--- src/rtl/pc_seq_pkg.sv ---
// pc_seq_pkg: shared types for the program-counter sequencer.
//   addr_t    : default-width address type (ADDR_W default = 24)
//   sel_t     : next-PC source select
//   RAS_PTR_W : pointer width for the default RAS depth
package pc_seq_pkg;
    localparam int ADDR_W_DEF    = 24;
    localparam int RAS_DEPTH_DEF = 8;
    localparam int RAS_PTR_W     = $clog2(RAS_DEPTH_DEF);

    typedef logic [ADDR_W_DEF-1:0] addr_t;

    typedef enum logic [1:0] {
        SEL_SEQ   = 2'd0,
        SEL_BR    = 2'd1,
        SEL_RET   = 2'd2,
        SEL_FLUSH = 2'd3
    } sel_t;
endpackage

--- src/rtl/ras_stack.sv ---
// ras_stack: circular return-address stack with saturating count.
//   clk, rst (sync, active-low)
//   en      : qualifies push/pop/replace
//   push    : advance top, write din at new top
//   pop     : retreat top (dout is the entry being popped)
//   replace : overwrite current top with din, pointer/count unchanged
//   dout    : current top entry
//   count   : number of valid entries, saturates at DEPTH
// When full, a push wraps the pointer onto the oldest entry and overwrites it.
module ras_stack
    import pc_seq_pkg::*;
#(
    parameter int DEPTH = RAS_DEPTH_DEF,
    parameter int W     = ADDR_W_DEF
) (
    input  logic                     clk,
    input  logic                     rst,
    input  logic                     en,
    input  logic                     push,
    input  logic                     pop,
    input  logic                     replace,
    input  logic [W-1:0]             din,
    output logic [W-1:0]             dout,
    output logic [$clog2(DEPTH):0]   count
);
    localparam int PW = $clog2(DEPTH);
    localparam logic [PW:0] FULL = (PW+1)'(DEPTH);

    logic [PW-1:0] ptr_q, ptr_d;
    logic [PW:0]   cnt_q, cnt_d;
    logic [W-1:0]  mem_q [DEPTH];
    logic          wr_en;
    logic [PW-1:0] wr_idx;

    always_comb begin
        ptr_d  = ptr_q;
        cnt_d  = cnt_q;
        wr_en  = 1'b0;
        wr_idx = ptr_q;
        if (en) begin
            if (replace) begin
                wr_en = 1'b1;
            end else if (push) begin
                ptr_d  = ptr_q + 1'b1;
                wr_idx = ptr_q + 1'b1;
                wr_en  = 1'b1;
                if (cnt_q != FULL) cnt_d = cnt_q + 1'b1;
            end else if (pop && cnt_q != '0) begin
                ptr_d = ptr_q - 1'b1;
                cnt_d = cnt_q - 1'b1;
            end
        end
    end

    always_ff @(posedge clk) begin
        if (!rst) begin
            ptr_q <= '0;
            cnt_q <= '0;
        end else begin
            ptr_q <= ptr_d;
            cnt_q <= cnt_d;
        end
    end

    // Contents are don't-care after reset, so storage has no reset.
    always_ff @(posedge clk) begin
        if (wr_en) mem_q[wr_idx] <= din;
    end

    assign dout  = mem_q[ptr_q];
    assign count = cnt_q;
endmodule

--- src/rtl/pc_sequencer.sv ---
// pc_sequencer: fetch-stage program counter with redirect priority
// flush > branch(+call) > ret > sequential, and an internal RAS.
//   clk, rst (sync, active-low), en (0 = stall, flush still acts)
//   flush_flag/flush_addr, branch_flag/branch_addr, call_flag, ret_flag
//   pc (registered), pc_plus (pc+STEP, comb), ras_count/empty/full,
//   ras_underflow (pulse: ret on empty stack)
// Optional: PC_ALIGN_CHECK_EN adds registered pulse output misalign, set
// when a loaded flush/branch/ret target has nonzero low $clog2(STEP) bits.
module pc_sequencer
    import pc_seq_pkg::*;
#(
    parameter int          ADDR_W    = ADDR_W_DEF,
    parameter int          STEP      = 4,
    parameter logic [63:0] RESET_PC  = 64'd0,
    parameter int          RAS_DEPTH = RAS_DEPTH_DEF
) (
    input  logic                         clk,
    input  logic                         rst,
    input  logic                         en,
    input  logic                         flush_flag,
    input  logic [ADDR_W-1:0]            flush_addr,
    input  logic                         branch_flag,
    input  logic [ADDR_W-1:0]            branch_addr,
    input  logic                         call_flag,
    input  logic                         ret_flag,
    output logic [ADDR_W-1:0]            pc,
    output logic [ADDR_W-1:0]            pc_plus,
    output logic [$clog2(RAS_DEPTH):0]   ras_count,
    output logic                         ras_empty,
    output logic                         ras_full,
`ifdef PC_ALIGN_CHECK_EN
    output logic                         misalign,
`endif
    output logic                         ras_underflow
);
    localparam logic [ADDR_W-1:0] STEP_V = ADDR_W'(STEP);
    localparam logic [ADDR_W-1:0] RST_V  = RESET_PC[ADDR_W-1:0];

    logic [ADDR_W-1:0] pc_q, pc_d;
    logic              underflow_q, underflow_d;
    logic              push, pop, replace;
    logic [ADDR_W-1:0] ras_dout;
    sel_t              sel;

    assign pc_plus   = pc_q + STEP_V;
    assign ras_empty = (ras_count == '0);
    assign ras_full  = (ras_count == ($clog2(RAS_DEPTH)+1)'(RAS_DEPTH));

    always_comb begin
        sel         = SEL_SEQ;
        push        = 1'b0;
        pop         = 1'b0;
        replace     = 1'b0;
        underflow_d = 1'b0;
        if (flush_flag) begin
            sel = SEL_FLUSH;
        end else if (branch_flag) begin
            sel = SEL_BR;
            // Tail call reuses the top slot; on an empty stack it is a push.
            if (call_flag) begin
                if (ret_flag && !ras_empty) replace = 1'b1;
                else                        push    = 1'b1;
            end
        end else if (ret_flag) begin
            if (!ras_empty) begin
                sel = SEL_RET;
                pop = 1'b1;
            end else begin
                underflow_d = en;
            end
        end

        case (sel)
            SEL_FLUSH: pc_d = flush_addr;
            SEL_BR:    pc_d = branch_addr;
            SEL_RET:   pc_d = ras_dout;
            default:   pc_d = pc_plus;
        endcase
        if (!en && !flush_flag) pc_d = pc_q;
    end

    ras_stack #(.DEPTH(RAS_DEPTH), .W(ADDR_W)) u_ras (
        .clk     (clk),
        .rst     (rst),
        .en      (en & ~flush_flag),
        .push    (push),
        .pop     (pop),
        .replace (replace),
        .din     (pc_plus),
        .dout    (ras_dout),
        .count   (ras_count)
    );

    always_ff @(posedge clk) begin
        if (!rst) begin
            pc_q        <= RST_V;
            underflow_q <= 1'b0;
        end else begin
            pc_q        <= pc_d;
            underflow_q <= underflow_d;
        end
    end

    assign pc            = pc_q;
    assign ras_underflow = underflow_q;

`ifdef PC_ALIGN_CHECK_EN
    localparam logic [ADDR_W-1:0] ALIGN_MASK = ADDR_W'(STEP - 1);
    logic misalign_q, misalign_d;

    always_comb begin
        misalign_d = 1'b0;
        if ((flush_flag || en) && sel != SEL_SEQ)
            misalign_d = ((pc_d & ALIGN_MASK) != '0);
    end

    always_ff @(posedge clk) begin
        if (!rst) misalign_q <= 1'b0;
        else      misalign_q <= misalign_d;
    end

    assign misalign = misalign_q;
`endif
endmodule

--- config.mk ---
export PLATFORM = asap7
export DESIGN_NAME = pc_sequencer
export DESIGN_NICKNAME = d
export VERILOG_FILES = /design/src/rtl/pc_seq_pkg.sv /design/src/rtl/ras_stack.sv /design/src/rtl/pc_sequencer.sv
export SDC_FILE = /design/constraint.sdc
export NUM_CORES = 1
export LEC_CHECK = 0
export CORE_MARGIN = 0.5
export CORE_UTILIZATION = 64
export CORNER = TC
export DETAILED_ROUTE_END_ITERATION = 10
export DONT_BUFFER_PORTS = 1
export GPL_ROUTABILITY_DRIVEN = 0
export PLACE_DENSITY_LB_ADDON = 0.15
export SETUP_SLACK_MARGIN = 30.0
export SYNTH_ARGS = -nofsm -noshare
export SYNTH_HDL_FRONTEND = slang
export SYNTH_HIERARCHICAL = 1
export SYNTH_MINIMUM_KEEP_SIZE = 0
export SYNTH_SLANG_ARGS = --single-unit
--- constraint.sdc ---
# times in ps, capacitances in fF
create_clock -name clk -period 410 [get_ports clk]
set_input_delay 61.5 -clock clk [delete_from_list [all_inputs] [get_ports clk]]
set_output_delay 61.5 -clock clk [all_outputs]
set_load 1 [all_outputs]
--- asap7_excerpts/config.mk ---
# From asap7/config.mk (excerpt)
# The design's config.mk overrides what is set with ?=.
export DONT_USE_CELLS          = *x1p*_ASAP7* *xp*_ASAP7*
export DONT_USE_CELLS          += SDF* ICG*
export IO_PLACER_H             ?= M4
export IO_PLACER_V             ?= M5
export MIN_ROUTING_LAYER       ?= M2
export MIN_CLK_ROUTING_LAYER   ?= M4
export MAX_ROUTING_LAYER       ?= M7
--- asap7_excerpts/tech.lef ---
# From asap7/lef/asap7_tech_1x_201209.lef (excerpt)
LAYER M1
  TYPE ROUTING ;
  DIRECTION VERTICAL ;
  PITCH 0.036 ;
  WIDTH 0.018 ;
END M1
LAYER M2
  TYPE ROUTING ;
  DIRECTION HORIZONTAL ;
  WIDTH 0.018 ;
  PITCH 0.045 0.036 ;
END M2
LAYER M3
  TYPE ROUTING ;
  DIRECTION VERTICAL ;
  PITCH 0.036 ;
  WIDTH 0.018 ;
END M3
LAYER M4
  TYPE ROUTING ;
  DIRECTION HORIZONTAL ;
  PITCH 0.048 ;
  WIDTH 0.024 ;
END M4
LAYER M5
  TYPE ROUTING ;
  DIRECTION VERTICAL ;
  PITCH 0.048 ;
  WIDTH 0.024 ;
END M5
LAYER M6
  TYPE ROUTING ;
  DIRECTION HORIZONTAL ;
  PITCH 0.064 ;
  WIDTH 0.032 ;
END M6
LAYER M7
  TYPE ROUTING ;
  DIRECTION VERTICAL ;
  PITCH 0.064 ;
  WIDTH 0.032 ;
  TYPE ROUTING ;
  DIRECTION VERTICAL ;
END M7
# From asap7/lef/asap7sc7p5t_28_R_1x_220121a.lef (excerpt)
SITE asap7sc7p5t
  CLASS CORE ;
  SIZE 0.054 BY 0.270 ;
END asap7sc7p5t
--- asap7_excerpts/setRC.tcl ---
# From asap7/setRC.tcl (excerpt)
# kohm/um and fF/um, for estimates until the routed wires are extracted.
set_layer_rc -layer M2 -resistance 4.62311E-02 -capacitance 1.84542E-01
set_layer_rc -layer M3 -resistance 3.63251E-02 -capacitance 1.53955E-01
set_layer_rc -layer M4 -resistance 2.03083E-02 -capacitance 1.89434E-01
set_layer_rc -layer M5 -resistance 1.93005E-02 -capacitance 1.71593E-01
set_layer_rc -layer M6 -resistance 1.18619E-02 -capacitance 1.76146E-01
set_layer_rc -layer M7 -resistance 1.25311E-02 -capacitance 1.47030E-01
set_wire_rc -signal -resistance 3.23151E-02 -capacitance 1.73323E-01
set_wire_rc -clock -resistance 5.13971E-02 -capacitance 1.44549E-01
--- asap7_excerpts/cells.lib ---
/* Parts of the Liberty data used for synthesis and timing (excerpt, values as in the source). It
   holds, for a selection of cell families, the type with the most instances after synthesis of the
   first run. It also covers part of the worst setup path after synthesis of the first run. Delay
   tables are given for some arcs of that path. Units and nominal conditions, the same in each file,
   are given once. Other cells, attributes and tables are omitted. */
/* asap7/lib/NLDM/asap7sc7p5t_AO_RVT_TT_nldm_211120.lib.gz */
library (asap7sc7p5t_AO_RVT_TT_nldm_211120) {
  delay_model : table_lookup;
  capacitive_load_unit (1,ff);
  leakage_power_unit : "1pW";
  time_unit : "1ps";
  voltage_unit : "1V";
  nom_temperature : 25;
  nom_voltage : 0.7;
  operating_conditions (PVT_0P7V_25C) {
    process : 1;
    temperature : 25;
    voltage : 0.7;
  }
  cell (AO21x1_ASAP7_75t_R) {
    area : 0.08748;
    leakage_power () {
      value : 121.333;
    }
    pin (Y) {
      direction : output;
      function : "(A1 * A2) + (B)";
    }
    pin (A1) {
      direction : input;
      capacitance : 0.556025;
    }
    pin (A2) {
      direction : input;
      capacitance : 0.57002;
    }
    pin (B) {
      direction : input;
      capacitance : 0.570737;
    }
  }
}
/* asap7/lib/NLDM/asap7sc7p5t_INVBUF_RVT_TT_nldm_220122.lib.gz */
library (asap7sc7p5t_INVBUF_RVT_TT_nldm_211120) {
  lu_table_template (delay_template_7x7_x1) {
    variable_1 : input_net_transition;
    variable_2 : total_output_net_capacitance;
  }
  cell (BUFx6f_ASAP7_75t_R) {
    area : 0.1458;
    pin (Y) {
      direction : output;
      function : "A";
      timing () {
        related_pin : "A";
        timing_sense : positive_unate;
        timing_type : combinational;
        cell_rise (delay_template_7x7_x1) {
          index_1 ("5, 10, 20, 40, 80, 160, 320");
          index_2 ("2.88, 5.76, 11.52, 23.04, 46.08, 92.16, 184.32");
          values ( \
            "14.6889, 17.1104, 21.3629, 29.3102, 44.8283, 75.684, 137.297", \
            "16.4199, 18.8364, 23.095, 31.0416, 46.5694, 77.4367, 139.047", \
            "19.7255, 22.1322, 26.3731, 34.3126, 49.7557, 80.5637, 142.182", \
            "24.7103, 27.1907, 31.4782, 39.4574, 54.9336, 85.8037, 147.427", \
            "31.5073, 34.1041, 38.4662, 46.4557, 61.9693, 92.7839, 154.335", \
            "40.4254, 43.3018, 47.886, 55.9021, 71.342, 102.21, 164.215", \
            "51.7087, 55.0676, 60.1395, 68.4044, 83.7605, 114.497, 176.085" \
          );
        }
      }
    }
    pin (A) {
      direction : input;
      capacitance : 1.20287;
    }
  }
  cell (INVx1_ASAP7_75t_R) {
    area : 0.04374;
    leakage_power () {
      value : 51.1588;
    }
    pin (Y) {
      direction : output;
      function : "!A";
    }
    pin (A) {
      direction : input;
      capacitance : 0.619928;
    }
  }
}
/* asap7/lib/NLDM/asap7sc7p5t_OA_RVT_TT_nldm_211120.lib.gz */
library (asap7sc7p5t_OA_RVT_TT_nldm_211120) {
  cell (OA21x2_ASAP7_75t_R) {
    area : 0.10206;
    leakage_power () {
      value : 177.822;
    }
    pin (Y) {
      direction : output;
      function : "(A1 * B) + (A2 * B)";
    }
    pin (A1) {
      direction : input;
      capacitance : 0.554684;
    }
    pin (A2) {
      direction : input;
      capacitance : 0.584891;
    }
    pin (B) {
      direction : input;
      capacitance : 0.572654;
    }
  }
}
/* asap7/lib/NLDM/asap7sc7p5t_SEQ_RVT_TT_nldm_220123.lib */
library (asap7sc7p5t_SEQ_RVT_TT_nldm_220123) {
  cell (DFFHQNx1_ASAP7_75t_R) {
    area : 0.2916;
    leakage_power () {
      value : 229.737;
    }
    pin (QN) {
      direction : output;
      function : "IQN";
    }
    pin (CLK) {
      direction : input;
      capacitance : 0.474736;
    }
    pin (D) {
      direction : input;
      capacitance : 0.558822;
    }
    ff (IQN,IQNN) {
      clocked_on : "CLK";
      next_state : "!D";
    }
  }
}
/* asap7/lib/NLDM/asap7sc7p5t_SIMPLE_RVT_TT_nldm_211120.lib.gz */
library (asap7sc7p5t_SIMPLE_RVT_TT_nldm_211120) {
  lu_table_template (delay_template_7x7_x1) {
    variable_1 : input_net_transition;
    variable_2 : total_output_net_capacitance;
  }
  cell (NAND2x1_ASAP7_75t_R) {
    area : 0.08748;
    leakage_power () {
      value : 91.2355;
    }
    pin (Y) {
      direction : output;
      function : "(!A) + (!B)";
    }
    pin (A) {
      direction : input;
      capacitance : 0.990183;
    }
    pin (B) {
      direction : input;
      capacitance : 0.990331;
    }
  }
  cell (OR4x1_ASAP7_75t_R) {
    area : 0.10206;
    pin (Y) {
      direction : output;
      function : "(A) + (B) + (C) + (D)";
      timing () {
        related_pin : "D";
        timing_sense : positive_unate;
        timing_type : combinational;
        cell_fall (delay_template_7x7_x1) {
          index_1 ("5, 10, 20, 40, 80, 160, 320");
          index_2 ("0.72, 1.44, 2.88, 5.76, 11.52, 23.04, 46.08");
          values ( \
            "36.674, 40.7448, 47.3437, 58.3922, 78.1093, 115.792, 190.54", \
            "37.6846, 41.7428, 48.3407, 59.393, 79.099, 116.809, 191.546", \
            "39.549, 43.6281, 50.2253, 61.2706, 80.98, 118.685, 193.412", \
            "42.9612, 47.0284, 53.5922, 64.6341, 84.3385, 122.039, 196.768", \
            "47.8582, 52.0525, 58.8766, 70.0989, 89.9795, 127.712, 202.461", \
            "54.7942, 59.236, 66.3184, 77.8726, 98.0583, 136.125, 210.858", \
            "65.7483, 70.5089, 78.165, 90.1969, 110.737, 148.931, 224.166" \
          );
        }
      }
    }
    pin (A) {
      direction : input;
      capacitance : 0.596175;
    }
    pin (B) {
      direction : input;
      capacitance : 0.551855;
    }
    pin (C) {
      direction : input;
      capacitance : 0.547777;
    }
    pin (D) {
      direction : input;
      capacitance : 0.567232;
    }
  }
}
Word-level counts from Yosys, hierarchy flattened
Memories as Yosys holds them, arrays and structs flattened. A register that Yosys moved wholly into a read port is not among the register bits.
Cells that the tools add are included.
{ "classes": {"n_addsub": 5, "n_mux": 32, "order_cmp": 0, "n_bitwise": 6, "n_shift": 0, "div": 0, "mul": 0, "reduce_logical": 12, "n_eq_ne": 6} }
{ "op_table": {"columns": ["cell", "count"], "rows": [
  ["case mux 24 bit (3 select lines)", 1],
  ["adder 24 x 3 -> 24 bit, second input constant", 1],
  ["two-way mux 3 bit", 7],
  ["two-way mux 1 bit", 17],
  ["two-way mux 4 bit", 3],
  ["two-way mux 2 bit", 4],
  ["inverter 1 bit", 5],
  ["OR reduction 5 bit", 1],
  ["adder 4 x 1 -> 4 bit, second input constant", 1],
  ["== test 2 bit, second input constant", 2],
  ["== test 4 bit, second input constant", 1],
  ["logical NOT 4 bit", 1],
  ["!= test 4 bit, second input constant", 1],
  ["AND reduction 4 bit", 1],
  ["nonzero test 4 bit", 1],
  ["subtractor 4 x 1 -> 4 bit, second input constant", 1],
  ["adder 3 x 1 -> 3 bit, second input constant", 1],
  ["logical AND 1 bit", 3],
  ["logical NOT 1 bit", 3],
  ["AND reduction 3 bit", 1],
  ["subtractor 3 x 1 -> 3 bit, second input constant", 1],
  ["== test 2 x 1 -> 1 bit, second input constant", 1],
  ["!= test 2 x 1 -> 1 bit, second input constant", 1],
  ["nonzero test 2 bit", 1],
  ["bitwise AND 1 bit", 1]
]} }
{ "word_totals": {"ramBits": 192, "memories": 1, "mem_bits_ro": 0, "ff_bits": 32, "latch_bits": 0, "output_inout_bits": 55, "inputBits": 55} }
{ "mem_list": {"columns": ["name", "words", "width", "rd", "rd_clocked_by_memory_dff", "wr", "line_no", "source"], "rows": [
  ["u_ras.mem_q", 8, 24, 1, 1, 1, "ras_stack.sv:31", "logic [W-1:0] mem_q [DEPTH];"]
]} }

Logic depth before layout (Yosys ltp)
Gate-level depths: netlist of the first run.
{ "depth": {"depth_word": 12, "ltp_mapped": 12, "ltp_nobuf": 10} }

Modules after synthesis
Netlist of the first run, hierarchy kept.
{ "modules_own_cells": {"columns": ["module", "instances", "cells_per_inst", "area_per_inst_um2"], "rows": [
  ["ras_stack", 1, 1077, 140.026],
  ["pc_sequencer", 1, 321, 33.505]
]} }

Worst setup path after synthesis of the first run
OpenSTA, ideal clock, no wires.
{ "synth_path": {"path_type": "register to register", "startpoint": "register u_ras.cnt_q[3], in the netlist u_ras/count[3]", "endpoint": "memory u_ras/mem_q[3][21] (netlist name)", "setup_slack_ps": 22.3, "required_ps": 390.0, "period_less_slack_ps": 387.7, "setup_time_ps": 20.0, "stages_incl_launch_ff": 12, "arrival_ps": 367.7, "cell_sequence": "DFFHQNx1 -> INVx1 -> OR4x1 -> NAND2x1 -> AND4x1 -> BUFx6f -> NAND2x2 -> OR5x1 -> OA21x2 -> BUFx4f -> NAND2x1 -> OA21x2"} }
{ "synth_between": {"elab_chain_cells": 12, "word_cells_on_any_way": 19} }
{ "synth_rtl": {"columns": ["item", "line_no", "source"], "rows": [
  ["start, declared", "ras_stack.sv:30", "logic [PW:0] cnt_q, cnt_d;"],
  ["start signal, assigned", "ras_stack.sv:61", "cnt_q <= cnt_d;"],
  ["logical NOT 4 bit *", "pc_sequencer.sv:46", "assign ras_empty = (ras_count == '0);"],
  ["logical NOT 1 bit *", null, null],
  ["logical AND 1 bit *", "pc_sequencer.sv:61", "if (ret_flag && !ras_empty) replace = 1'b1;"],
  ["two-way mux 1 bit *", "pc_sequencer.sv:61", null],
  ["two-way mux 1 bit *", "pc_sequencer.sv:60", "if (call_flag) begin"],
  ["two-way mux 1 bit *", "pc_sequencer.sv:57", "end else if (branch_flag) begin"],
  ["two-way mux 1 bit *", "pc_sequencer.sv:55", "if (flush_flag) begin"],
  ["via push", "pc_sequencer.sv:41", "logic push, pop, replace;"],
  ["two-way mux 1 bit", "ras_stack.sv:43", "end else if (push) begin"],
  ["two-way mux 1 bit", "ras_stack.sv:41", "if (replace) begin"],
  ["two-way mux 1 bit", "ras_stack.sv:40", "if (en) begin"],
  ["two-way mux 1 bit", "ras_stack.sv:67", "if (wr_en) mem_q[wr_idx] <= din;"],
  ["two-way mux 1 bit (implied by the code)", "ras_stack.sv:67", null],
  ["end, declared", "ras_stack.sv:31", null]
]} }
Mark *: on every way through the listed nets, which the timed path passes. The rest lies on a longest branch.

Final worst setup path of the first run
{ "layout_path": {"startpoint": "register pc_q[4], in the netlist pc[4]", "endpoint": "output pc_plus[20]"} }
{ "layout_between": {"elab_chain_cells": 1} }
{ "layout_rtl": {"columns": ["item", "line_no", "source"], "rows": [
  ["start, declared", "pc_sequencer.sv:39", "logic [ADDR_W-1:0] pc_q, pc_d;"],
  ["start signal, assigned", "pc_sequencer.sv:99", "pc_q <= pc_d;"],
  ["adder 24 x 3 -> 24 bit", "pc_sequencer.sv:45", "assign pc_plus = pc_q + STEP_V;"],
  ["end, declared", "pc_sequencer.sv:27", "output logic [ADDR_W-1:0] pc_plus,"]
]} }
Every way passes these cells.

Cells and area after synthesis of the first run, for the excerpt's cell types
{ "synth_cell_usage": {"columns": ["lib_cell", "count", "area_um2"], "rows": [
  ["NAND2x1", 229, 20.033],
  ["DFFHQNx1", 227, 66.193],
  ["OA21x2", 174, 17.758],
  ["INVx1", 141, 6.167],
  ["AO21x1", 114, 9.973],
  ["BUFx6f", 14, 2.041],
  ["OR4x1", 13, 1.327],
  ["other types (30)", 486, 50.039],
  ["total", 1398, 173.531]
]} }

Cell delays on the worst setup path before layout of the first run
OpenSTA, ideal clock, no wires.
{ "synth_launch": {"path_type": "register to register", "launch_clk_at_ps": 0.0} }
{ "synth_path_arcs": {"columns": ["lib_cell", "pins", "edge_in_out", "input_transition_ps", "output_load_fF", "arc_delay_ps"], "rows": [
  ["DFFHQNx1", "CLK->QN", "rise->rise", 0.0, 2.95, 58.3],
  ["INVx1", "A->Y", "rise->fall", 37.7, 2.70, 23.1],
  ["OR4x1", "D->Y", "fall->fall", 26.2, 4.71, 58.3],
  ["NAND2x1", "B->Y", "fall->rise", 40.7, 2.07, 25.9],
  ["AND4x1", "D->Y", "rise->rise", 29.1, 1.20, 36.0],
  ["BUFx6f", "A->Y", "rise->rise", 19.0, 7.01, 22.7],
  ["NAND2x2", "B->Y", "rise->fall", 14.7, 1.03, 8.5],
  ["OR5x1", "E->Y", "fall->fall", 9.1, 0.57, 45.3],
  ["OA21x2", "B->Y", "fall->fall", 15.0, 4.55, 26.5],
  ["BUFx4f", "A->Y", "fall->fall", 21.6, 8.28, 28.7],
  ["NAND2x1", "B->Y", "fall->rise", 18.6, 0.57, 12.2],
  ["OA21x2", "B->Y", "rise->rise", 16.1, 0.56, 22.1]
]} }
{ "synth_path_end": {"arrival_ps": 367.7, "required_ps": 390.0, "setup_slack_ps": 22.3} }

==> results.tsv, run 1 <==
stage	metric	value	unit
logic_synthesis	Avg Cell Area, Syn	0.1241	µm²
sta	RSZ-0062 raised after global routing	true	
global_route	Overflow after GRT	0	
route	final wirelength	3.797	mm
sta	Max Clock Skew	8.362	ps
placed_design	Port Buffer Count	0	
logic_synthesis	Mapped Cells	1398	
logic_synthesis	largest family of logic cells by synthesized area	compound AO/OA/AOI/OAI gates	
logic_synthesis	sequential fraction of the synthesis area	38.14	%
power_and_ir_drop	PnR Total Power	1438	µW
finish	Synth-to-Final Area Change	8.915	%
die	Initial Util	65.25	%
worst_setup_path	critical path type	register to primary output	
sta	setup violators final	4	
global_route	vias in the first global route	10740	
logic_synthesis	Synthesized Nets	1454	
clock_network	htree depth	1	
worst_setup_path	worst r2r path cells	10	
worst_hold_path	Worst Hold Class	primary input to register	
logic_synthesis	cell taking the most area after synthesis	DFFHQNx1	
worst_setup_path	Setup crit start kind	register	
finish	share of layout cells above drive strength 1	40.14	%
clock_network	worst skew pair latency	100	ps
die	Core ar.	265.9	µm²
die	Ports	110	
logic_synthesis	compound-cell area share of the yosys netlist	27.94	%
clock_network	clk slew on worst S/H paths	16	ps
clock_network	Root Driver	BUFx4	
route	WL/cell	2.396	µm
worst_setup_path	Setup crit start	pc[4]	
die	# rows	60	
logic_synthesis	Adder-Cell Fraction of Synth Area	0.1176	%
sta	Hold Slack	5.774	ps
route	antenna viol nets, final	0	
route	Routed M4 length	349	µm
logic_synthesis	Synth top area share	38.14	%
finish	n_diodes	0	
placed_design	placed insts	1454	
clock_network	CTS tree	built	
worst_setup_path	reg2reg end	u_ras/mem_q[7][2]	
job	MaxCap Viol Count	0	
sta	Slew HR	61.47	%
logic_synthesis	Most used DFF post-synth	DFFHQNx1	
sta	Least-Margin Pin Slew	123.3	ps
route	# DRC	0	
worst_setup_path	FF-to-FF Start	u_ras/count[2]	
finish	commonest cells after routing, fill and taps aside	223 x DFFHQNx1, 214 x NAND2x1, 174 x OA21x2	
logic_synthesis	Warnings, synthesis	33	
sta	Final period util	103.1	%
sta	setup TNS	-32.10	ps
route	M2 WL	1.355	mm
logic_synthesis	FF+latch count, synth	227	
clock_network	Max clock buf depth	3	
logic_synthesis	Async S/R FF share, synth	0	%
global_route	global-route wire length before repair	5.583	mm
logic_synthesis	XOR/XNOR Fraction of Synth Area	1.496	%
route	initial drt markers	260	
die	chip width	17.47	µm
finish	commonest non-fill, non-tap cell in the layout	DFFHQNx1	
finish	Finished Layout Cells	1585	
route	Pre-antenna DRT Iters	4	
route	M3 wire length	1.947	mm
logic_synthesis	top cells by area, synth	DFFHQNx1 38%, NAND2x1 12%, OA21x2 10%	
sta	worst setup margin	-12.68	ps
worst_setup_path	arrival time worst endpoint	361	ps
logic_synthesis	Mapped Area	173.5	µm²
die	die area	305.1	µm²
sta	crit path time final	422.7	ps
route	Vias per Instance	7.748	
finish	nets@finish	1500	
worst_setup_path	WP data required	349	ps
worst_setup_path	setup slack, reg-to-reg	24	ps
run_status	failing checks	negative setup slack	
logic_synthesis	area share of and/or/nand/nor cells after synthesis	22.89	%
clock_network	CTS sink count	227	
worst_setup_path	CP Capture Type	primary output	
clock_network	TritonCTS Buffers	27	
sta	Slew Viols, Final	0	
power_and_ir_drop	P_leak	0.2047	µW
placed_design	Post-DP HPWL	2.301	mm
global_route	largest net degree at the start of global routing	55	
route	via count of the routed design	12280	
power_and_ir_drop	Worst VDD drop	5287	µV
sta	fmax	2.366	GHz
worst_setup_path	Worst Setup EP	pc_plus[20]	
die	Die H	17.47	µm
power_and_ir_drop	PD cells	7609	mW/mm²
run_status	status	finished, violations left	
sta	endpoints failing hold	0	
global_route	total track usage	14.34	%
worst_setup_path	maximum fanout along the worst path	5	
logic_synthesis	post-synthesis cell type count	37	
-- registers in the layout (all words and copies together) (netlist names), named ones only --
name	flops
u_ras/count	4
ras_underflow	1
u_ras/ptr_q	3
u_ras/mem_q	192
pc	24
-- metal layers --
layer / track usage [%] / share of wire [%] / vias up
M1: - / - / 4772
M2: 32.87 / 36 / 6565
M3: 30.83 / 51 / 784
M4: 2.926 / 9.2 / 159
M5: 2.954 / 3.8 / 0
M6: 0 / 0 / 0
M7: 0 / 0 / -
-- kinds of logic (layout without fill, tap and decap cells) --
family | after synthesis | in the layout
AOI/OAI and AO/OA | 465 | 469
and+or+nand+nor | 445 | 451
buffers and inverters | 244 | 295
DFF | 227 | 227
xor gates and xnor gates | 16 | 22
adders and majority gates | 1 | 1
-- worst max-delay path, cell delays in order (launching register included) --
cell and delay, ps:
DFFHQNx1 62, OR5x1 58, OR3x2 48, OR4x1 44, NAND2x1 20, AND2x4 28
-- synth_stat cells (2+ instances only) --
master	number
XNOR2x2	11
OR4x1	13
OAI21x1	27
BUFx3	22
OA211x2	113
DFFHQNx1	227
INVx2	2
OR2x2	29
OR5x1	3
NAND2x1	229
INVx1	141
AO221x1	2
AO32x1	3
XOR2x2	3
AO21x2	21
AO21x1	114
OR3x1	33
NOR2x1	79
BUFx2	54
OA21x2	174
BUFx6f	14
BUFx4f	5
NOR2x2	2
AND5x1	5
AOI21x1	6
AND2x2	32
AND3x1	10
AND4x1	8
AO211x2	2
BUFx12f	6
XNOR2x1	2
-- stage by stage --
stage	util [%]	worst slack [ps]	area [µm²]
3_5_place_dp	64.40	8.417	171.3
6_report	71.07	-12.68	189.0
3_3_place_gp	64.40	14.62	171.3
4_1_cts	69.44	-9.015	184.7
2_1_floorplan	-	30.97	173.6
5_1_grt	71.07	-23.18	189.0
-- timing repair --
action,CTS,global route
hold buffers,6,2
setup buffers,37,19
gates resized for setup,31,33
gates cloned,14,3
pin swaps,29,30
endpoints found under the hold margin,34,3
setup endpoints to repair,132,103
-- final cells by class --
cell class | instances | area, µm²
repair buffers | 102 | 11.11
multi-input cells | 943 | 95.12
fillers | 1375 | 76.94
clock inverters | 3 | 0.2187
clock buffers | 47 | 6.401
inverters | 143 | 6.386
well taps | 120 | 3.499
flip-flops and latches | 227 | 66.27
-- how the worst min path moves through the flow --
stage | from | endpoint | slack (ps) | depth (start not counted)
floorplan | u_ras/mem_q[3][14] | u_ras/mem_q[3][14] | 62 | 2
global placement | u_ras/mem_q[3][14] | u_ras/mem_q[3][14] | 63 | 2
detailed placement | u_ras/mem_q[3][14] | u_ras/mem_q[3][14] | 64 | 2
CTS | ret_flag | ras_underflow | 0.7 | 3
global route | en | pc[21] | 0.4 | 3
finish | flush_flag | pc[13] | 6 | 3
-- power breakdown --
| part | internal, µW | total (µW) | switching [µW] | leakage [µW] |
|---|---|---|---|---|
| Combinational | 98.3 | 186 | 87.6 | 0.147 |
| Clock | 282 | 515 | 233 | 0.00840 |
| Sequential | 709 | 737 | 27.5 | 0.0492 |
| Total | 1090 | 1440 | 349 | 0.205 |
Power figures use the tool's default switching activity.
==> inputs of run 2 (changes only) <==
--- a/config.mk
+++ b/config.mk
@@ -5,8 +5,9 @@
 export SDC_FILE = /design/constraint.sdc
 export NUM_CORES = 1
 export LEC_CHECK = 0
+export ABC_AREA = 1
 export CORE_MARGIN = 0.5
-export CORE_UTILIZATION = 64
+export CORE_UTILIZATION = 40
 export CORNER = TC
 export DETAILED_ROUTE_END_ITERATION = 10
 export DONT_BUFFER_PORTS = 1
==> run 2 against run 1 <==
  * Largest power group unchanged
  * Final cell count is 29% higher
  * Via count rose by 28%
  * Sequential cell count stayed put
  * Clock power increased by 12%
  * Critical path type is now register to register
  * The flow now finishes without violations
  * Fmax increased by 6.8%
  * Synthesized cell count grew 28%
  * Core utilization shrank 23 points
==> results.tsv, run 2 <==
stage	metric	value	unit	change
power_and_ir_drop	switching power	526.2	µW	was 348.5 µW
clock_network	TritonCTS Buffers	16		was 27
finish	largest register by flop count	u_ras/mem_q		unchanged
finish	final instance area	258.0	µm²	was 189.0 µm²
worst_setup_path	WP data required	479	ps	was 349 ps
route	initial drt markers	265		was 260
worst_setup_path	worst r2r path cells	14		was 10
worst_setup_path	CP max stage cell	DFFHQNx1		unchanged
worst_setup_path	CP bufs+invs	6		was 0
route	Vias per Instance	7.680		was 7.748
worst_setup_path	Crit path largest cell delay	59	ps	was 62 ps
clock_network	htree depth	1		unchanged
logic_synthesis	Post-synth top cells	261 x AO21x1, 259 x INVx1, 230 x NOR2x1		was 229 x NAND2x1, 227 x DFFHQNx1, 174 x OA21x2
worst_hold_path	Worst Hold Class	primary input to register		unchanged
route	via count of the routed design	15760		was 12280
sta	Final period util	96.51	%	was 103.1%
die	die area	595.0	µm²	was 305.1 µm²
logic_synthesis	top cells by area, synth	DFFHQNx1 30%, NOR3x1 14%, AOI21x1 12%		was DFFHQNx1 38%, NAND2x1 12%, OA21x2 10%
sta	endpoints failing hold	0		unchanged
clock_network	clk slew on worst S/H paths	16	ps	about the same
power_and_ir_drop	PD cells	6788	mW/mm²	was 7609 mW/mm²
worst_setup_path	CP Capture Type	register		was primary output
finish	Multi-input gate area	136.3	µm²	was 95.12 µm²
global_route	largest net degree at the start of global routing	97		was 55
logic_synthesis	count leader, synth	AO21x1		was NAND2x1
worst_setup_path	maximum fanout along the worst path	6		was 5
run_status	status	complete, no violations		was finished, violations left
finish	commonest non-fill, non-tap cell in the layout	AO21x1		was DFFHQNx1
sta	Max Clock Skew	8.027	ps	was 8.362 ps
logic_synthesis	Synthesized Nets	1843		was 1454
route	Pre-antenna DRT Iters	4		unchanged
clock_network	Max clock buf depth	3		unchanged
sta	RSZ-0062 raised after global routing	true		unchanged
logic_synthesis	Synth top area share	30.24	%	was 38.14%
sta	Slew HR	30.49	%	was 61.47%
die	Initial Util	40.41	%	was 65.25%
finish	Synth-to-Final Area Change	17.85	%	was 8.915%
clock_network	Root Driver	BUFx8		was BUFx4
sta	Slew Viols, Final	0		unchanged
sta	setup violators final	0		was 4
route	Routed M4 length	457	µm	was 349 µm
sta	setup TNS	0	ps	was -32.10 ps
worst_setup_path	Worst path depth	14		was 5
logic_synthesis	Async S/R FF share, synth	0	%	unchanged
die	# rows	86		was 60
logic_synthesis	FF+latch count, synth	227		unchanged
logic_synthesis	Avg Cell Area, Syn	0.1225	µm²	was 0.1241 µm²
power_and_ir_drop	P_leak	0.2571	µW	was 0.2047 µW
route	# DRC	0		unchanged
sta	crit path time final	395.7	ps	was 422.7 ps
finish	n_diodes	0		unchanged
worst_hold_path	WHS Path Cells	2		was 3
worst_setup_path	CP delay by family, top	buffers and inverters		was simple AND/OR/NAND/NOR gates
global_route	Overflow after GRT	0		unchanged
finish	Reg area	66.25	µm²	was 66.27 µm²
route	WL/cell	2.959	µm	was 2.396 µm
clock_network	CTS sink count	227		unchanged
finish	Largest register FFs	192		unchanged
logic_synthesis	sequential fraction of the synthesis area	30.24	%	was 38.14%
sta	fmax	2.527	GHz	was 2.366 GHz
logic_synthesis	Mapped Area	218.9	µm²	was 173.5 µm²
finish	commonest cells after routing, fill and taps aside	261 x AO21x1, 242 x INVx1, 226 x AOI21x1		was 223 x DFFHQNx1, 214 x NAND2x1, 174 x OA21x2
placed_design	Area after DPL	218.8	µm²	was 171.3 µm²
power_and_ir_drop	Clk network pwr share	32.9	%	was 35.8%
finish	nets@finish	1927		was 1500
finish	share of layout cells above drive strength 1	23.78	%	was 40.14%
die	chip width	24.39	µm	was 17.47 µm
logic_synthesis	post-synthesis cell type count	34		was 37
logic_synthesis	cell taking the most area after synthesis	DFFHQNx1		unchanged
power_and_ir_drop	Net Sw Frac	30.05	%	was 24.23%
worst_setup_path	arrival time worst endpoint	465	ps	was 361 ps
finish	Fill cells	2706		was 1375
clock_network	worst skew pair latency	86	ps	was 100 ps
global_route	total track usage	11.05	%	was 14.34%
die	Ports	110		unchanged
sta	Least-Margin Pin Slew	222.4	ps	was 123.3 ps
global_route	global-route wire length before repair	8.080	mm	was 5.583 mm
power_and_ir_drop	Reg power frac	43.8	%	was 51.2%
route	antenna viol nets, final	0		unchanged
logic_synthesis	Warnings, synthesis	33		unchanged
logic_synthesis	Mapped Cells	1787		was 1398
logic_synthesis	Most used DFF post-synth	DFFHQNx1		unchanged
global_route	vias in the first global route	13950		was 10740
worst_setup_path	critical path type	register to register		was register to primary output
die	Core ar.	541.7	µm²	was 265.9 µm²
route	M2 WL	2.416	mm	was 1.355 mm
power_and_ir_drop	Pint	1225	µW	was 1089 µW
placed_design	Post-DP HPWL	3.304	mm	was 2.301 mm
worst_setup_path	Setup crit start kind	register		unchanged
power_and_ir_drop	Worst VDD drop	2855	µV	was 5287 µV
route	final wirelength	6.071	mm	was 3.797 mm
job	MaxCap Viol Count	0		unchanged
die	Die H	24.39	µm	was 17.47 µm
route	M3 wire length	3.061	mm	was 1.947 mm
power_and_ir_drop	power share of the combinational group	23.3	%	was 12.9%
placed_design	Port Buffer Count	0		unchanged
clock_network	CTS tree	built		unchanged
worst_setup_path	critical path, cell by cell	INVx2 -> NOR2x1 -> AOI21x1 -> INVx1 -> AND3x4 -> BUFx6f -> NAND2x2 -> OAI21x1 -> INVx2 -> OAI21x1 -> BUFx3 -> BUFx12f -> NOR3x1 -> NOR2x1		was OR5x1 -> OR3x2 -> OR4x1 -> NAND2x1 -> AND2x4
run 2: timing repair:
action,in CTS,in global routing
endpoints found under the setup margin,201,207
setup buffers,43,45
pin swaps,24,73
hold buffers,23,3
endpoints found under the hold margin,27,3
resized for setup,66,207
gates cloned,11,37
run 2: cells by family after synthesis:
group,share of synthesized area (%)
flip-flops,30.24
AO/OA/AOI/OAI,26.91
adder cells (fa/ha/maj),0.09325
XOR/XNOR,1.246
buffers and inverters,11.75
AND/OR/NAND/NOR,29.76
run 2: per-layer routing:
metal,vias up,GRT usage [%],share of wire (%)
M4,132,1.878,7.5
M6,2,0,0
M5,2,1.413,2.2
M1,5888,-,-
M2,8934,26.01,40
M3,801,23.87,50
M7,-,0,0
run 2: final timing paths:
kind / start / to / slack (ps)
worst max register to register: u_ras/count[3] / u_ras/mem_q[4][18] / 14
worst min register to register: u_ras/mem_q[3][5] / u_ras/mem_q[3][5] / 64
worst max-delay path: u_ras/count[3] / u_ras/mem_q[4][18] / 14
worst min-delay path: branch_addr[9] / pc[9] / 5
run 2: layout make-up:
class / instances / area share (%)
clock buffers: 25 / 2.391
clock inverters: 2 / 0.1639
inverters: 270 / 4.855
multi-input cells: 1134 / 52.83
flip-flops and latches: 227 / 25.68
well taps: 172 / 1.944
repair buffers: 222 / 12.13
run 2: power groups by stage:
stage / Combinational [µW] / Clock [µW] / Sequential [µW]
final: 408 / 576 / 767
after global routing: 426 / 597 / 768
after CTS: 375 / 577 / 768
after detailed placement: 347 / 0 / 790
after global placement: 346 / 0 / 790
after floorplan: 311 / 0 / 786
run 2: per-stage QoR:
step / cells / setup WS [ps] / power (µW) / hold WS [ps] / utilization (%)
after floorplan: 1787 / 22.80 / 1098 / 64.74 / -
after global placement: 1863 / 13.62 / 1136 / 66.37 / 40.39
after detailed placement: 1863 / 11.12 / 1138 / 66.54 / 40.39
after CTS: 1967 / 14.42 / 1720 / 0.2570 / 43.34
after global routing: 2052 / 3.963 / 1791 / 0.6038 / 47.62
final: 2052 / 14.32 / 1751 / 4.985 / 47.62
==> inputs of run 3 (changes only) <==
==> constraint.sdc (replaced) <==
# times in ps, capacitances in fF
create_clock -name clk -period 505 [get_ports clk]
set_input_delay 75.75 -clock clk [delete_from_list [all_inputs] [get_ports clk]]
set_output_delay 75.75 -clock clk [all_outputs]
set_load 1 [all_outputs]
==> run 3 against run 2 <==
  * Non-clock buffer count down 162
  * Core utilization down 6.3 points
  * Sequential cell count unchanged
  * Critical endpoint is now pc_plus[11]
  * Setup slack better by 31 ps
  * First-iteration DRC count down 17%
  * Wire length down 14%
  * Final area down 13%
==> results.tsv, run 3 (synthesis results as in run 2) <==
stage	metric	value	unit	change
sta	setup TNS	0	ps	unchanged
global_route	largest net degree at the start of global routing	59		was 97
die	Initial Util	40.41	%	unchanged
route	WL/cell	2.773	µm	was 2.959 µm
clock_network	CTS sink count	227		unchanged
global_route	total track usage	10.59	%	was 11.05%
die	Ports	110		unchanged
clock_network	worst skew pair latency	87	ps	was 86 ps
worst_setup_path	critical path type	register to primary output		was register to register
clock_network	Max clock buf depth	3		unchanged
sta	Max Clock Skew	8.688	ps	was 8.027 ps
worst_setup_path	setup slack, reg-to-reg	54	ps	was 14 ps
worst_setup_path	FF-to-FF Start	u_ras/count[1]		was u_ras/count[3]
worst_setup_path	reg2reg end	u_ras/mem_q[3][20]		was u_ras/mem_q[4][18]
die	Core ar.	541.7	µm²	unchanged
worst_setup_path	CP bufs+invs	1		was 6
finish	commonest non-fill, non-tap cell in the layout	AO21x1		unchanged
die	chip width	24.39	µm	unchanged
global_route	global-route wire length before repair	7.831	mm	was 8.080 mm
finish	n_diodes	0		unchanged
sta	Slew Viols, Final	0		unchanged
sta	fmax	2.176	GHz	
finish	Largest register FFs	192		unchanged
placed_design	placed insts	1849		was 1863
worst_hold_path	Worst Hold Class	primary input to register		unchanged
finish	share of layout cells above drive strength 1	11.28	%	was 23.78%
clock_network	clk slew on worst S/H paths	16	ps	about the same
route	Pre-antenna DRT Iters	4		unchanged
worst_setup_path	CP delay by family, top	simple AND/OR/NAND/NOR gates		was buffers and inverters
worst_hold_path	Hold Crit Start	branch_addr[2]		was branch_addr[9]
route	initial drt markers	221		was 265
run_status	status	complete, no violations		unchanged
finish	largest register by flop count	u_ras/mem_q		unchanged
route	final wirelength	5.221	mm	was 6.071 mm
worst_setup_path	CP max stage cell	DFFHQNx1		unchanged
route	via count of the routed design	14570		was 15760
sta	Least-Margin Pin Slew	217.1	ps	was 222.4 ps
worst_setup_path	Crit path top cell by count	NOR2x2		
route	antenna viol nets, final	0		unchanged
route	# DRC	0		unchanged
finish	commonest cells after routing, fill and taps aside	261 x AO21x1, 257 x INVx1, 230 x NOR2x1		was 261 x AO21x1, 242 x INVx1, 226 x AOI21x1
placed_design	Port Buffer Count	0		unchanged
placed_design	Post-DP HPWL	3.262	mm	was 3.304 mm
worst_setup_path	WP data required	429	ps	was 479 ps
worst_hold_path	WHS Path Cells	2		unchanged
worst_setup_path	arrival time worst endpoint	384	ps	was 465 ps
finish	fin util	41.28	%	was 47.62%
global_route	vias in the first global route	13750		was 13950
worst_setup_path	critical path, cell by cell	NOR2x2 -> NAND2x2 -> NOR2x2 -> NAND2x1 -> XOR2x2 -> INVx1		was INVx2 -> NOR2x1 -> AOI21x1 -> INVx1 -> AND3x4 -> BUFx6f -> NAND2x2 -> OAI21x1 -> INVx2 -> OAI21x1 -> BUFx3 -> BUFx12f -> NOR3x1 -> NOR2x1
clock_network	Root Driver	BUFx8		unchanged
worst_setup_path	Crit path largest cell delay	85	ps	was 59 ps
sta	endpoints failing hold	0		unchanged
sta	RSZ-0062 raised after global routing	false		was true
worst_setup_path	Worst path depth	6		was 14
clock_network	CTS tree	built		unchanged
power_and_ir_drop	PD cells	6025	mW/mm²	was 6788 mW/mm²
route	Vias per Instance	7.736		was 7.680
sta	crit path time final	459.6	ps	
job	MaxCap Viol Count	0		unchanged
die	die area	595.0	µm²	unchanged
sta	Final period util	91.00	%	
finish	Finished Layout Cells	1883		was 2052
finish	Fill cells	2728		was 2706
clock_network	TritonCTS Buffers	15		was 16
worst_setup_path	Setup crit start kind	register		unchanged
die	Die H	24.39	µm	unchanged
finish	Synth-to-Final Area Change	2.144	%	was 17.85%
sta	setup violators final	0		unchanged
power_and_ir_drop	P_leak	0.1876	µW	was 0.2571 µW
worst_setup_path	worst r2r path cells	12		was 14
finish	nets@finish	1759		was 1927
clock_network	htree depth	1		unchanged
power_and_ir_drop	Worst VDD drop	2792	µV	was 2855 µV
worst_setup_path	CP Capture Type	primary output		was register
die	# rows	86		unchanged
power_and_ir_drop	PnR Total Power	1347	µW	was 1751 µW
sta	Slew HR	32.16	%	was 30.49%
worst_hold_path	Worst Hold End	pc[2]		was pc[9]
clock_network	Post-CTS Repair Setup Buffers	0		was 43
worst_setup_path	Setup crit start	pc[6]		was u_ras/count[3]
worst_setup_path	maximum fanout along the worst path	9		was 6
global_route	Overflow after GRT	0		unchanged
[run 3: changes by cell type in the layout (fill, tap and decap cells not counted), sizes merged]
cell	before	now
BUF	247	81
OR2	3	2
CKINVDC	1	0
INV	271	274
AND2	44	41
NOR2	241	240
[run 3: worst max-delay path by stage]
| stage | slack, ps | to |
|---|---|---|
| after CTS | 42 | pc_plus[22] |
| after detailed placement | 49 | u_ras/mem_q[7][12] |
| after global placement | 51 | u_ras/mem_q[7][12] |
| final | 45 | pc_plus[11] |
| after floorplan | 66 | u_ras/mem_q[2][10] |
| after global routing | 32 | pc_plus[22] |
[run 3: stage by stage]
step                hold slack [ps]  cell area (µm²)  setup WS (ps)
detailed placement            66.65            216.7          49.47
finish                        5.539            223.6          45.44
CTS                           1.976            223.4          42.45
global placement              66.23            216.7          50.92
floorplan                     64.77            218.9          66.21
global route                  2.886            223.6          32.26
[run 3: worst reg2reg max path, delay by kind of cell (launching register included)]
| kind | cells | stage delay, ps |
|---|---|---|
| buffers and inverters | 4 | 106 |
| and+or+nand+nor | 7 | 244 |
| DFF | 1 | 63 |
| AOI/OAI and AO/OA | 1 | 19 |
[run 3: cell type report]
class	count	area [µm²]	share of cell area [%]
Clock buffer	21	5.657	2.530
Sequential cell	227	66.22	29.62
Tap cell	172	5.016	2.243
Clock inverter	4	0.3937	0.1761
Inverter	270	12.07	5.399
Timing Repair Buffer	60	7.100	3.176
Multi-Input combinational cell	1129	127.1	56.86
[run 3: power breakdown]
group          leakage (µW)  internal (µW)  switching, µW
Combinational         0.128            110            167
Clock               0.00925            240            206
Sequential           0.0504            598           26.1
Total                 0.188            948            399
[run 3: timing repair]
action,4_1_cts,5_1_grt
endpoints found under the setup margin,0,51
resized for setup,0,2
hold buffers,9,0
hold endpoints to repair,11,0
[run 3: metal layers]
metal  up-vias  global-route usage [%]  wire length (µm)
M1        5597                       -                 -
M4         133                   1.661               316
M6           0                       0                 0
M3         629                   22.34              2580
M7           -                       0                 0
M2        8207                   25.77              2191
M5           0                   1.277               132
